$ cat config.mk
export PLATFORM = ihp-sg13g2
export DESIGN_NAME = sram_bridge
export DESIGN_NICKNAME = d
export VERILOG_FILES = /design/src/rtl/sram_bridge_pkg.sv /design/src/rtl/sram_bridge_addr_sreg_counter.sv /design/src/rtl/sram_bridge.sv
export SDC_FILE = /design/constraint.sdc
export NUM_CORES = 1
export LEC_CHECK = 0
export ABC_AREA = 1
export BUFFER_PORTS_ARGS = -buffer_cell sg13g2_buf_2
export CAP_MARGIN = 40
export CORE_UTILIZATION = 52
export DETAILED_ROUTE_END_ITERATION = 8
export HOLD_SLACK_MARGIN = 0.12
export PLACE_DENSITY = 0.82
export SYNTH_ARGS = -nofsm -noshare
export SYNTH_HDL_FRONTEND = slang
export SYNTH_SLANG_ARGS = --single-unit
$ cat constraint.sdc
create_clock -name avr_clk -period 1.59 [get_ports avr_clk]
set_input_delay 0.318 -clock avr_clk [delete_from_list [all_inputs] [get_ports avr_clk]]
set_output_delay 0.318 -clock avr_clk [all_outputs]
set_load 0.1 [all_outputs]
$ cat src/rtl/sram_bridge_pkg.sv
// Shared constants for the AVR-to-SRAM bridge:
// FSM state encoding and access type.
package sram_bridge_pkg;

    localparam logic [2:0] S_IDLE   = 3'd0;
    localparam logic [2:0] S_SETUP  = 3'd1;
    localparam logic [2:0] S_STROBE = 3'd2;
    localparam logic [2:0] S_HOLD   = 3'd3;
    localparam logic [2:0] S_DONE   = 3'd4;

    typedef enum logic {
        ACC_READ  = 1'b0,
        ACC_WRITE = 1'b1
    } acc_t;

endpackage

$ cat src/rtl/sram_bridge_addr_sreg_counter.sv
// SRAM address register: serial load, manual and
// auto increment with natural wrap.
module addr_sreg_counter
    import sram_bridge_pkg::*;
#(
    parameter int ADDR_W = 21
) (
    input  logic              clk,
    input  logic              rst_n,
    input  logic              hold,
    input  logic              shift_en,
    input  logic              si,
    input  logic              count,
    input  logic              auto_inc,
    output logic [ADDR_W-1:0] addr
);

    // Shift beats a coincident manual count; auto
    // increment comes from DONE, so it ignores hold.
    always_ff @(posedge clk or negedge rst_n) begin
        if (!rst_n) begin
            addr <= '0;
        end else if (!hold && shift_en) begin
            addr <= {addr[ADDR_W-2:0], si};
        end else if (!hold && count) begin
            addr <= addr + ADDR_W'(1);
        end else if (auto_inc) begin
            addr <= addr + ADDR_W'(1);
        end
    end

endmodule

$ cat src/rtl/sram_bridge.sv
// AVR-to-SRAM bus bridge: serial address load,
// strobed read/write cycles, SNES pass-through.
module sram_bridge
    import sram_bridge_pkg::*;
#(
    parameter int ADDR_W      = 21,
    parameter int DATA_W      = 8,
    parameter int WAIT_CYCLES = 2
) (
    input  logic              avr_clk,
    input  logic              avr_reset_n,
    input  logic              avr_sreg_en_n,
    input  logic              avr_si,
    input  logic              avr_counter_n,
    input  logic              avr_auto_inc,
    input  logic              avr_oe_n,
    input  logic              avr_we_n,
    input  logic              avr_snes_mode,
    input  logic [DATA_W-1:0] avr_data_in,
    output logic [DATA_W-1:0] avr_data_out,
    output logic              avr_ready,
    output logic              busy,
    input  logic [ADDR_W-1:0] snes_addr,
    output logic [ADDR_W-1:0] sram_addr,
    input  logic [DATA_W-1:0] sram_data_in,
    output logic [DATA_W-1:0] sram_data_out,
    output logic              sram_data_oe,
    output logic              sram_ce_n,
    output logic              sram_oe_n,
    output logic              sram_we_n
);

    localparam int CNT_W =
        (WAIT_CYCLES > 1) ? $clog2(WAIT_CYCLES) : 1;
    localparam logic [CNT_W-1:0] LAST =
        CNT_W'(WAIT_CYCLES - 1);

    logic [2:0]        state;
    acc_t              acc;
    logic [DATA_W-1:0] wdata;
    logic [CNT_W-1:0]  cnt;
    logic              snes_q;
    logic              oe_q, oe_qq;
    logic              we_q, we_qq;
    logic              cn_q, cn_qq;
    logic              rd_fall, wr_fall, cn_fall;
    logic              idle, snes_on;
    logic [ADDR_W-1:0] addr;

    assign rd_fall = oe_qq & ~oe_q;
    assign wr_fall = we_qq & ~we_q;
    assign cn_fall = cn_qq & ~cn_q;
    assign idle    = (state == S_IDLE);
    assign snes_on = snes_q & idle;

    always_ff @(posedge avr_clk or negedge avr_reset_n) begin
        if (!avr_reset_n) begin
            oe_q  <= 1'b1;
            oe_qq <= 1'b1;
            we_q  <= 1'b1;
            we_qq <= 1'b1;
            cn_q  <= 1'b1;
            cn_qq <= 1'b1;
        end else begin
            oe_q  <= avr_oe_n;
            oe_qq <= oe_q;
            we_q  <= avr_we_n;
            we_qq <= we_q;
            cn_q  <= avr_counter_n;
            cn_qq <= cn_q;
        end
    end

    always_ff @(posedge avr_clk or negedge avr_reset_n) begin
        if (!avr_reset_n) begin
            state        <= S_IDLE;
            acc          <= ACC_READ;
            wdata        <= '0;
            cnt          <= '0;
            snes_q       <= 1'b0;
            avr_data_out <= '0;
        end else begin
            unique case (state)
                S_IDLE: begin
                    snes_q <= avr_snes_mode;
                    if (!snes_q && wr_fall) begin
                        state <= S_SETUP;
                        acc   <= ACC_WRITE;
                        wdata <= avr_data_in;
                    end else if (!snes_q && rd_fall) begin
                        state <= S_SETUP;
                        acc   <= ACC_READ;
                    end
                end
                S_SETUP: begin
                    state <= S_STROBE;
                    cnt   <= '0;
                end
                S_STROBE: begin
                    if (cnt != LAST) begin
                        cnt <= cnt + CNT_W'(1);
                    end else if (acc == ACC_WRITE) begin
                        state <= S_HOLD;
                    end else begin
                        state        <= S_DONE;
                        avr_data_out <= sram_data_in;
                    end
                end
                S_HOLD:  state <= S_DONE;
                S_DONE:  state <= S_IDLE;
                default: state <= S_IDLE;
            endcase
        end
    end

    always_comb begin
        sram_ce_n    = 1'b1;
        sram_oe_n    = 1'b1;
        sram_we_n    = 1'b1;
        sram_data_oe = 1'b0;
        unique case (1'b1)
            snes_on: begin
                sram_ce_n = 1'b0;
                sram_oe_n = 1'b0;
            end
            (state == S_SETUP),
            (state == S_HOLD): begin
                sram_ce_n    = 1'b0;
                sram_data_oe = (acc == ACC_WRITE);
            end
            (state == S_STROBE): begin
                sram_ce_n    = 1'b0;
                sram_data_oe = (acc == ACC_WRITE);
                sram_oe_n    = (acc == ACC_WRITE);
                sram_we_n    = (acc == ACC_READ);
            end
            default: ;
        endcase
    end

    assign sram_data_out = wdata;
    assign sram_addr     = snes_on ? snes_addr : addr;
    assign avr_ready     = (state == S_DONE);
    assign busy          = ~idle;

    addr_sreg_counter #(.ADDR_W(ADDR_W)) u_addr (
        .clk      (avr_clk),
        .rst_n    (avr_reset_n),
        .hold     (~idle | snes_q),
        .shift_en (~avr_sreg_en_n),
        .si       (avr_si),
        .count    (cn_fall),
        .auto_inc ((state == S_DONE) & avr_auto_inc),
        .addr     (addr)
    );

endmodule

==> run metrics, run 1 <==
chip width=129 µm; Synth Net Count=334; detailed placer's ending HPWL=8020 µm; Final period util=98.2%; status=complete, no violations; Congestion Overflow GR=0; GR Util All Layers=8.39%; Area growth syn-to-layout=44.2%; DRC=0; fillers=339; WP data required=1270 ps; Hold Path Stages=2; drt total wl=10100 µm; depth of the worst register-to-register path=11; Finished Core Util=77.9%; Power Density=1280 mW/mm²; H-Tree Level Count=3; Final TNS setup=0 ps; Skew-Pair Late Insertion Delay=230 ps; clock skew=4.39 ps; Cell Area, Synth=0.00457 mm²; Slew Limit Fails=0; min-delay worst type=in -> reg; area of the multi-input gates=0.00191 mm²; TritonRoute pass-1 iters=4; nets@finish=470; n_diodes=0; clock sink count=49; tap cells=0; total CTS buffers=9; PortBufs=88; initial antenna violation count=0; Core ar.=0.00845 mm²; root buf cell=buf_4; first-pass GRT wire length=15500 µm; Max FO, Critical Path=8; final worst slack=29.2 ps; minimum clock period=1560 ps; syn avg cell area=15.9 µm²; kind of critical path=reg -> out; Slew @ Worst Pin=259 ps; post-detailed-route count of antenna-violating nets=0; max-fanout violation count=0; Final Hold Fails=0; Setup Viol. Count Final=0; largest net degree at the start of global routing=9; Die Ht=129 µm; FF+latch area=0.00241 mm²; Initial Util=54.0%; via count=2400; # IOs=89; routability cong.=0.494; CTS tree=done; vias in the first global route=2368; maximum vdd ir drop=11.0 mV; DR iter-0 viols=181; MaxCap Viol Count=0; Worst Setup Start Kind=flip-flop; Worst Path Arrival=1240 ps; Worst slew margin=89.7%; CTS Buffer Depth=2; share of cells above drive strength 1=31.7%; Yosys reg bits=49; Yosys cell types=23; die area=0.0166 mm²; crit path capture type=output port; total power=8420 µW; Seq/Total Area, Yosys=52.6%; Leakage=0.181 µW; RSZ-0062 raised after global routing=true; Fmax=0.641 GHz; cell count after synthesis=288; DR vias/cell=5.59; CTS clk-pin slew, worst paths=50 ps; yosys synthesis warning count=1; DP Worst Slack=171 ps; # rows=24; Routed WL per cell=23.5 µm
routing by layer:
layer   routed length, µm  track usage, %  share of wire, %  vias up
Metal2               5950            23.6                59     1073
Metal1                  -               -                 -     1260
Metal5                  0               0                 0        -
Metal4                326               0               3.2        0
Metal3               3820            11.5                38       67
path summary, 6_finish.rpt:
kind | from | to | slack, ps
max reg2reg | u_addr.addr[0] | u_addr.addr[19] | 120
min | avr_counter_n | cn_q | 190
max | state[1] | sram_addr[14] | 30
min reg2reg | cn_q | cn_qq | 220
min in group asynchronous | avr_reset_n | state[1] | 340
max in group asynchronous | avr_reset_n | u_addr.addr[2] | 800
where the power goes:
group | total (µW) | switching, µW | internal, µW
sequential | 2550 | 209 | 2340
clock | 496 | 274 | 222
combinational | 5380 | 3340 | 2030
worst max-delay path, cell delays in order (launching register included):
cell and delay, ps:
dfrbpq_2 190, nor2_2 80, nand2_2 70, nor2_2 120
buf_4 160, buf_1 100, nand2_1 50, o21ai_1 70
buf_8 150
metrics by stage:
step / area, µm² / hold slack, ps / cells
2_1_floorplan: 4620 / 193 / 288
3_3_place_gp: 6210 / 200 / 398
3_5_place_dp: 6210 / 203 / 398
4_1_cts: 6440 / 180 / 419
5_1_grt: 6580 / 164 / 429
6_report: 6580 / 189 / 429
timing repair:
item | 4_1_cts | 5_1_grt
pin swaps | 3 | 4
hold endpoints to repair | 0 | 0
resized for setup | 6 | 11
hold buffers | 0 | 0
setup buffers | 5 | 10
endpoints found under the setup margin | 14 | 23
cell type report:
type                    count  share of cell area [%]
inverters                  38                    3.25
flip-flops and latches     49                    36.6
repair buffers            135                    28.6
clock inverters             7                   0.579
multi-input cells         191                    29.0
clock buffers               9                    1.98
cell usage in the layout (no fill, tap or decap), types with 7 or more instances in the layout:
| cell type | count |
|---|---|
| buf_2 | 73 |
| nand2_1 | 47 |
| dfrbpq_1 | 44 |
| inv_1 | 41 |
| o21ai_1 | 34 |
| buf_1 | 33 |
| nor2_1 | 20 |
| a21oi_1 | 16 |
| mux2_1 | 16 |
| buf_16 | 16 |
| buf_4 | 15 |
| nand3_1 | 11 |
| xnor2_1 | 7 |
| buf_8 | 7 |
registers in the layout, indices dropped and copies added (netlist names):
name           flops
acc                1
sram_data_out      8
cnt                1
snes_q             1
state              3
we_q               1
oe_q               1
we_qq              1
cn_qq              1
oe_qq              1
cn_q               1
u_addr.addr       21
avr_data_out       8
synthesized netlist by cell type:
master,n,share of area (%)
inv_2,3,0.48
nor2b_1,3,0.60
buf_1,8,1.3
a21oi_1,16,3.2
nor2_1,22,3.5
a21o_1,1,0.28
nand2_1,49,7.8
nand2_2,3,0.72
xnor2_1,7,2.2
a22oi_1,5,1.2
nor2_2,2,0.48
nand3b_1,2,0.56
nor3_2,2,0.72
nand4_1,4,0.95
nor3_1,7,1.4
dfrbpq_1,49,53
xor2_1,2,0.64
inv_1,35,4.2
nand2b_1,2,0.40
nand3_1,11,2.2
buf_2,2,0.40
o21ai_1,34,6.8
mux2_1,19,7.6
cell families after synthesis:
group | share of synthesized area, %
xor+xnor | 2.86
simple gates | 19.3
mux | 7.55
buf+inv | 6.32
flops | 52.6
compound gates | 11.4
(Power assumes the default switching activity.)
==> run 2: changes to the inputs <==
CORE_ASPECT_RATIO = 0.9   (was default)
==> run 2 against run 1 <==
Effect of this change: the run now ends with setup timing unresolved; non-clock buffer count shrank 8; die area barely moved; sequential share of layout area increased by 0.32 points; via count increased by 3.4%; count of clock-buffer cells in the layout is the same; critical path depth increased by 2; combinational power barely moved.
==> run metrics, run 2 (synthesis results as in run 1) <==
Finished Core Util=76.3% (-1.6 points); Slew @ Worst Pin=254 ps (-4.91 ps); TritonRoute pass-1 iters=4 (unchanged); CTS clk-pin slew, worst paths=50 ps (about the same); GR Util All Layers=8.47% (+0.073 points); Worst Setup Start Kind=flip-flop; Routed WL per cell=25.7 µm (+9.2%); critical-path cell list=nand2_2, nor3_2, nand4_1, nor3_2, nand3_1, nor2_2, nand4_1, a21oi_1, nand2b_1, nand2_1; drt total wl=10800 µm (+7.2%); first-pass GRT wire length=15700 µm (+1.2%); crit path capture type=flip-flop; Power Density=1300 mW/mm² (+1.4%); final worst slack=-10.2 ps (-39.4 ps); initial antenna violation count=0 (unchanged); DRC=0 (unchanged); most common cell after layout, fill and taps aside=buf_2; status=finished, violations left; # IOs=89 (unchanged); largest reg by FF count=u_addr.addr; H-Tree Level Count=3 (unchanged); Flop pwr share=30.3% (about the same); # rows=23 (-4.2%); Worst Path Arrival=1710 ps (+470 ps); total CTS buffers=9 (unchanged); Die Ht=124 µm (-3.7%); CTS tree=done; Congestion Overflow GR=0 (unchanged); Metal2 wire length=6380 µm (+7.4%); Logic pwr share=63.9% (about the same); Worst slew margin=89.9% (+0.20 points); clock share of power=5.8% (about the same); WP data required=1700 ps (+430 ps); sw frac=46.0% (+0.50 points); CP bufs+invs=0 (-3); tap cells=0 (unchanged); Initial Util=53.4% (-0.68 points); Final Hold Fails=0 (unchanged); Area growth syn-to-layout=43.0%; Final period util=101% (+2.5 points); CP Depth=10 (+2); NetSw=3890 µW (+1.7%); Slew Limit Fails=0 (unchanged); CTS Buffer Depth=2 (unchanged); root buf cell=buf_4; cell family with most CP delay=simple AND/OR/NAND/NOR gates; depth of the worst register-to-register path=10 (-1); post-detailed-route count of antenna-violating nets=0 (unchanged); share of cells above drive strength 1=33.5% (+1.8 points); kind of critical path=reg -> reg; detailed placer's ending HPWL=8260 µm (+2.9%); vias in the first global route=2325 (-1.8%); Largest stage delay, worst path=210 ps (+20 ps); DR iter-0 viols=167 (-7.7%); routability cong.=0.500 (+1.3%); Metal3 routed WL=3790 µm (-0.84%); Fmax=0.625 GHz (-2.5%); max-fanout violation count=0 (unchanged); MaxCap Viol Count=0 (unchanged); maximum vdd ir drop=15.5 mV (+41%); nets@finish=462 (-1.7%); largest net degree at the start of global routing=9 (unchanged); slowest stage cell on the critical path=dfrbpq_2; Hold Path Stages=2 (unchanged); n_diodes=0 (unchanged); max reg flops=21 (unchanged); Pint=4570 µW (-0.33%); via count=2482 (+3.4%); Metal4 wire len=638 µm (+96%); most frequent cells in the layout=buf_2 (74), nand2_1 (44), dfrbpq_1 (43), inv_1 (41), o21ai_1 (34); min-delay worst type=in -> reg; failing checks=setup timing; PortBufs=88 (unchanged); minimum clock period=1600 ps (+39.4 ps); Core ar.=0.00855 mm² (+1.3%); chip width=134 µm (+3.9%); Max FO, Critical Path=4 (-4); Setup Viol. Count Final=1 (+1); RSZ-0062 raised after global routing=true; die area=0.0166 mm² (about the same); DR vias/cell=5.90 (+5.4%); clock sink count=49 (unchanged); total power=8470 µW (+0.60%); Leakage=0.194 µW (+7.0%); Skew-Pair Late Insertion Delay=230 ps (about the same); clock skew=6.88 ps (+2.50 ps)
## run 2: changes by cell type in the layout (fill, tap and decap cells not counted), moves of 2 or more
cell and delta:
nand2_2 +3, nand2_1 -3, buf_1 -7, buf_4 -2
## run 2: worst paths after layout
path                               endpoint  slack, ps           start
max                         u_addr.addr[18]        -10  u_addr.addr[0]
min                                    oe_q        190        avr_oe_n
max reg2reg                 u_addr.addr[18]        -10  u_addr.addr[0]
min reg2reg                           oe_qq        210            oe_q
max in group asynchronous    u_addr.addr[4]        810     avr_reset_n
min in group asynchronous  sram_data_out[5]        330     avr_reset_n
## run 2: per-layer routing
layer / up-vias / part of all wire, % / global-route usage (%)
Metal5: - / 0.074 / 0
Metal4: 2 / 5.9 / 0.390
Metal3: 109 / 35 / 11.3
Metal2: 1121 / 59 / 23.6
Metal1: 1250 / - / -
## run 2: power groups by stage
stage,combinational (µW),sequential [µW],clock (µW)
floorplan,2520,3210,0
global placement,4990,2550,0
detailed placement,5060,2570,0
CTS,5110,2550,503
global route,5610,2610,554
finish,5410,2560,495
## run 2: cell type report
cell class / count / area (µm²)
Clock buffer: 9 / 131
Timing Repair Buffer: 127 / 1810
Multi-Input combinational cell: 191 / 1930
Inverter: 38 / 214
Sequential cell: 49 / 2410
Fill cell: 334 / 2020
Clock inverter: 7 / 38.1
## run 2: stage by stage
step | setup TNS [ps] | setup WS [ps] | hold WS [ps] | cell area, µm² | instances
after floorplan | -2460 | -142 | 193 | 4620 | 288
after global placement | 0 | 159 | 200 | 6100 | 394
after detailed placement | 0 | 85.0 | 198 | 6100 | 394
after CTS | 0 | 9.71 | 179 | 6300 | 411
after global routing | -373 | -105 | 164 | 6530 | 421
final | -10.2 | -10.2 | 191 | 6530 | 421
## run 2: what timing repair did
item | 4_1_cts | 5_1_grt
hold buffers | 0 | 0
setup endpoints to repair | 21 | 36
gates resized for setup | 7 | 28
gates cloned | 0 | 0
setup buffers | 1 | 10
pin swaps | 1 | 5
==> run 3: changes to the inputs <==
ABC_AREA = default   (was 1)
CORE_UTILIZATION = 53   (was 52)
==> run 3 against run 2 <==
Effect of this change: the run now ends clean; critical path depth is 4 lower; clock skew is 0.63 ps lower; first-iteration DRC count is 8.4% higher; worst hold slack hardly changed; highest routed layer unchanged; fmax is 6.7% higher; cell area is 4.0% higher; via count is 4.0% higher; cell count is 4.8% lower.
==> run metrics, run 3 <==
Area growth syn-to-layout=37.2%; largest net degree at the start of global routing=9 (unchanged); reg-to-reg setup timing slack=150 ps (+160 ps); DRC=0 (unchanged); most frequent cell after synthesis=dfrbpq_1; via count=2582 (+4.0%); crit path capture type=output port; routability cong.=0.523 (+4.6%); CP bufs+invs=3 (+3); Hold Path End=oe_q; hold_sp=avr_oe_n; syn avg cell area=17.7 µm² (+12%); Synth Net Count=326 (-2.4%); MaxCap Viol Count=0 (unchanged); largest area contributor in the netlist=dfrbpq_1; Routed WL per cell=27.2 µm (+5.7%); kind of critical path=reg -> out; most common cell after layout, fill and taps aside=buf_2; DR vias/cell=6.44 (+9.2%); hold bufs inserted after CTS=0 (unchanged); vias in the first global route=2553 (+9.8%); CP startpoint=state[0]; share of cells above drive strength 1=29.4% (-4.1 points); root buf cell=buf_4; die area=0.0173 mm² (+4.6%); Worst Setup Start Kind=flip-flop; Max FO, Critical Path=8 (+4); Finished Core Util=77.1% (+0.80 points); RSZ-0062 raised after global routing=false; cell count after synthesis=280 (-2.8%); depth of the worst register-to-register path=7 (-3); Metal3 routed WL=4620 µm (+22%); most frequent cells in the layout=buf_2 (69), dfrbpq_1 (48), mux2_1 (35), buf_1 (29), inv_1 (23); status=complete, no violations; Fmax=0.667 GHz (+6.7%); H-Tree Level Count=3 (unchanged); Leakage=0.192 µW (-0.99%); CTS tree=done; GR Util All Layers=8.70% (+0.23 points); fillers=351 (+5.1%); R2R Path End=u_addr.addr[18]; detailed placer's ending HPWL=8630 µm (+4.4%); clock skew=6.26 ps (-0.628 ps); Core ar.=0.00881 mm² (+2.9%); Congestion Overflow GR=0 (unchanged); tap cells=0 (unchanged); clock sink count=49 (unchanged); Power Density=1080 mW/mm² (-17%); area share of the largest cell type after synthesis=48.5% (-4.1 points); Initial Util=56.2% (+2.9 points); Skew-Pair Late Insertion Delay=230 ps (about the same); Metal4 wire len=508 µm (-20%); minimum clock period=1500 ps (-101 ps); Worst Path Arrival=1180 ps (-530 ps); n_diodes=0 (unchanged); largest cells by area after synthesis=dfrbpq_1 (49%), mux2_1 (14%), a21oi_1 (4.2%), o21ai_1 (4.0%), nand2_1 (2.6%); Die Ht=127 µm (+2.3%); # rows=23 (unchanged); CTS clk-pin slew, worst paths=50 ps (about the same); post-detailed-route count of antenna-violating nets=0 (unchanged); yosys synthesis warning count=1 (unchanged); CTS Buffer Depth=2 (unchanged); area of the multi-input gates=0.00230 mm² (+19%); Worst slew margin=85.2% (-4.7 points); WP data required=1270 ps (-430 ps); drt total wl=10900 µm (+0.68%); PortBufs=88 (unchanged); RR Startpoint=state[2]; Yosys reg bits=49 (unchanged); critical-path cell list=nor3_2, nand2_2, buf_4, buf_2, mux2_1, buf_16; placed cell count=383 (-2.8%); nets@finish=442 (-4.3%); Final Hold Fails=0 (unchanged); Metal2 wire length=5690 µm (-11%); largest reg by FF count=u_addr.addr; TritonRoute pass-1 iters=4 (unchanged); chip width=137 µm (+2.3%); Yosys cell types=30 (+30%); Synth Flop Type=dfrbpq_1; Hold Path Stages=2 (unchanged); DR iter-0 viols=181 (+8.4%); Cell Area, Synth=0.00495 mm² (+8.4%); cell family with most CP delay=buffers and inverters; Setup Viol. Count Final=0 (-1); initial antenna violation count=0 (unchanged); CP Depth=6 (-4); Slew Limit Fails=0 (unchanged); Seq/Total Area, Yosys=48.5% (-4.1 points); Final TNS setup=0 ps (+10.2 ps); max reg flops=21 (unchanged); fin cells=401 (-4.8%); Slew @ Worst Pin=371 ps (+118 ps); Largest stage delay, worst path=240 ps (+30 ps); total CTS buffers=9 (unchanged); slowest stage cell on the critical path=dfrbpq_2; min-delay worst type=in -> reg; max-fanout violation count=0 (unchanged); # IOs=89 (unchanged); commonest cells in the netlist=dfrbpq_1 (49), mux2_1 (39), a21oi_1 (23), o21ai_1 (22), nand2_1 (18); maximum vdd ir drop=11.9 mV (-23%); first-pass GRT wire length=17200 µm (+9.3%); FF+latch area=0.00240 mm² (-0.38%); uppermost layer routed=Metal5; Final period util=94.3% (-6.4 points)
## run 3: power by group
group          internal (µW)  total [µW]  switching, µW
clock                    222         494            272
sequential              2140        2340            196
combinational           1710        4480           2770
total                   4080        7310           3240
## run 3: layer usage
metal | up-vias | global-route usage (%)
Metal2 | 1197 | 23.8
Metal3 | 96 | 12.7
Metal5 | - | 0
Metal1 | 1284 | -
Metal4 | 5 | 0
## run 3: worst max path at each step
stage | endpoint | slack, ps
3_3_place_gp | sram_addr[8] | 150
6_report | sram_addr[18] | 90
5_1_grt | sram_addr[9] | 1
4_1_cts | sram_addr[14] | 30
2_1_floorplan | sram_addr[0] | 80
3_5_place_dp | sram_addr[0] | 100
## run 3: cell type report
class,count,share of cell area (%)
clock buffers,9,1.92
multi-input cells,198,33.9
flip-flops and latches,49,35.4
clock inverters,7,0.561
repair buffers,122,27.0
inverters,16,1.28
## run 3: cells by family after synthesis
family / share of synthesized area [%]
mux: 14.3
flops: 48.5
compound gates: 14.8
xor+xnor: 0.293
simple gates: 16.4
buf+inv: 5.72
## run 3: what timing repair did
| action | 4_1_cts | 5_1_grt |
|---|---|---|
| setup buffers | 2 | 0 |
| pin swaps | 1 | 0 |
| endpoints found under the setup margin | 21 | 21 |
| resized for setup | 2 | 7 |
| cloned | 0 | 0 |
| hold endpoints to repair | 0 | 0 |
## run 3: stage by stage
stage	power [µW]	area, µm²	hold WS [ps]	setup WS, ps
2_1_floorplan	5150	4960	191	82.1
6_report	7310	6790	191	90.9
3_3_place_gp	6690	6560	196	153
5_1_grt	7580	6790	157	1.34
3_5_place_dp	6780	6560	198	96.4
4_1_cts	7320	6770	175	32.5
## run 3: worst register-to-register path, stage delays in order (launching register included)
cell      delay (ps)
dfrbpq_1         230
buf_1            170
or4_1            230
a21o_1           230
buf_1            140
a21o_1           150
a21oi_1          100
o21ai_1           70
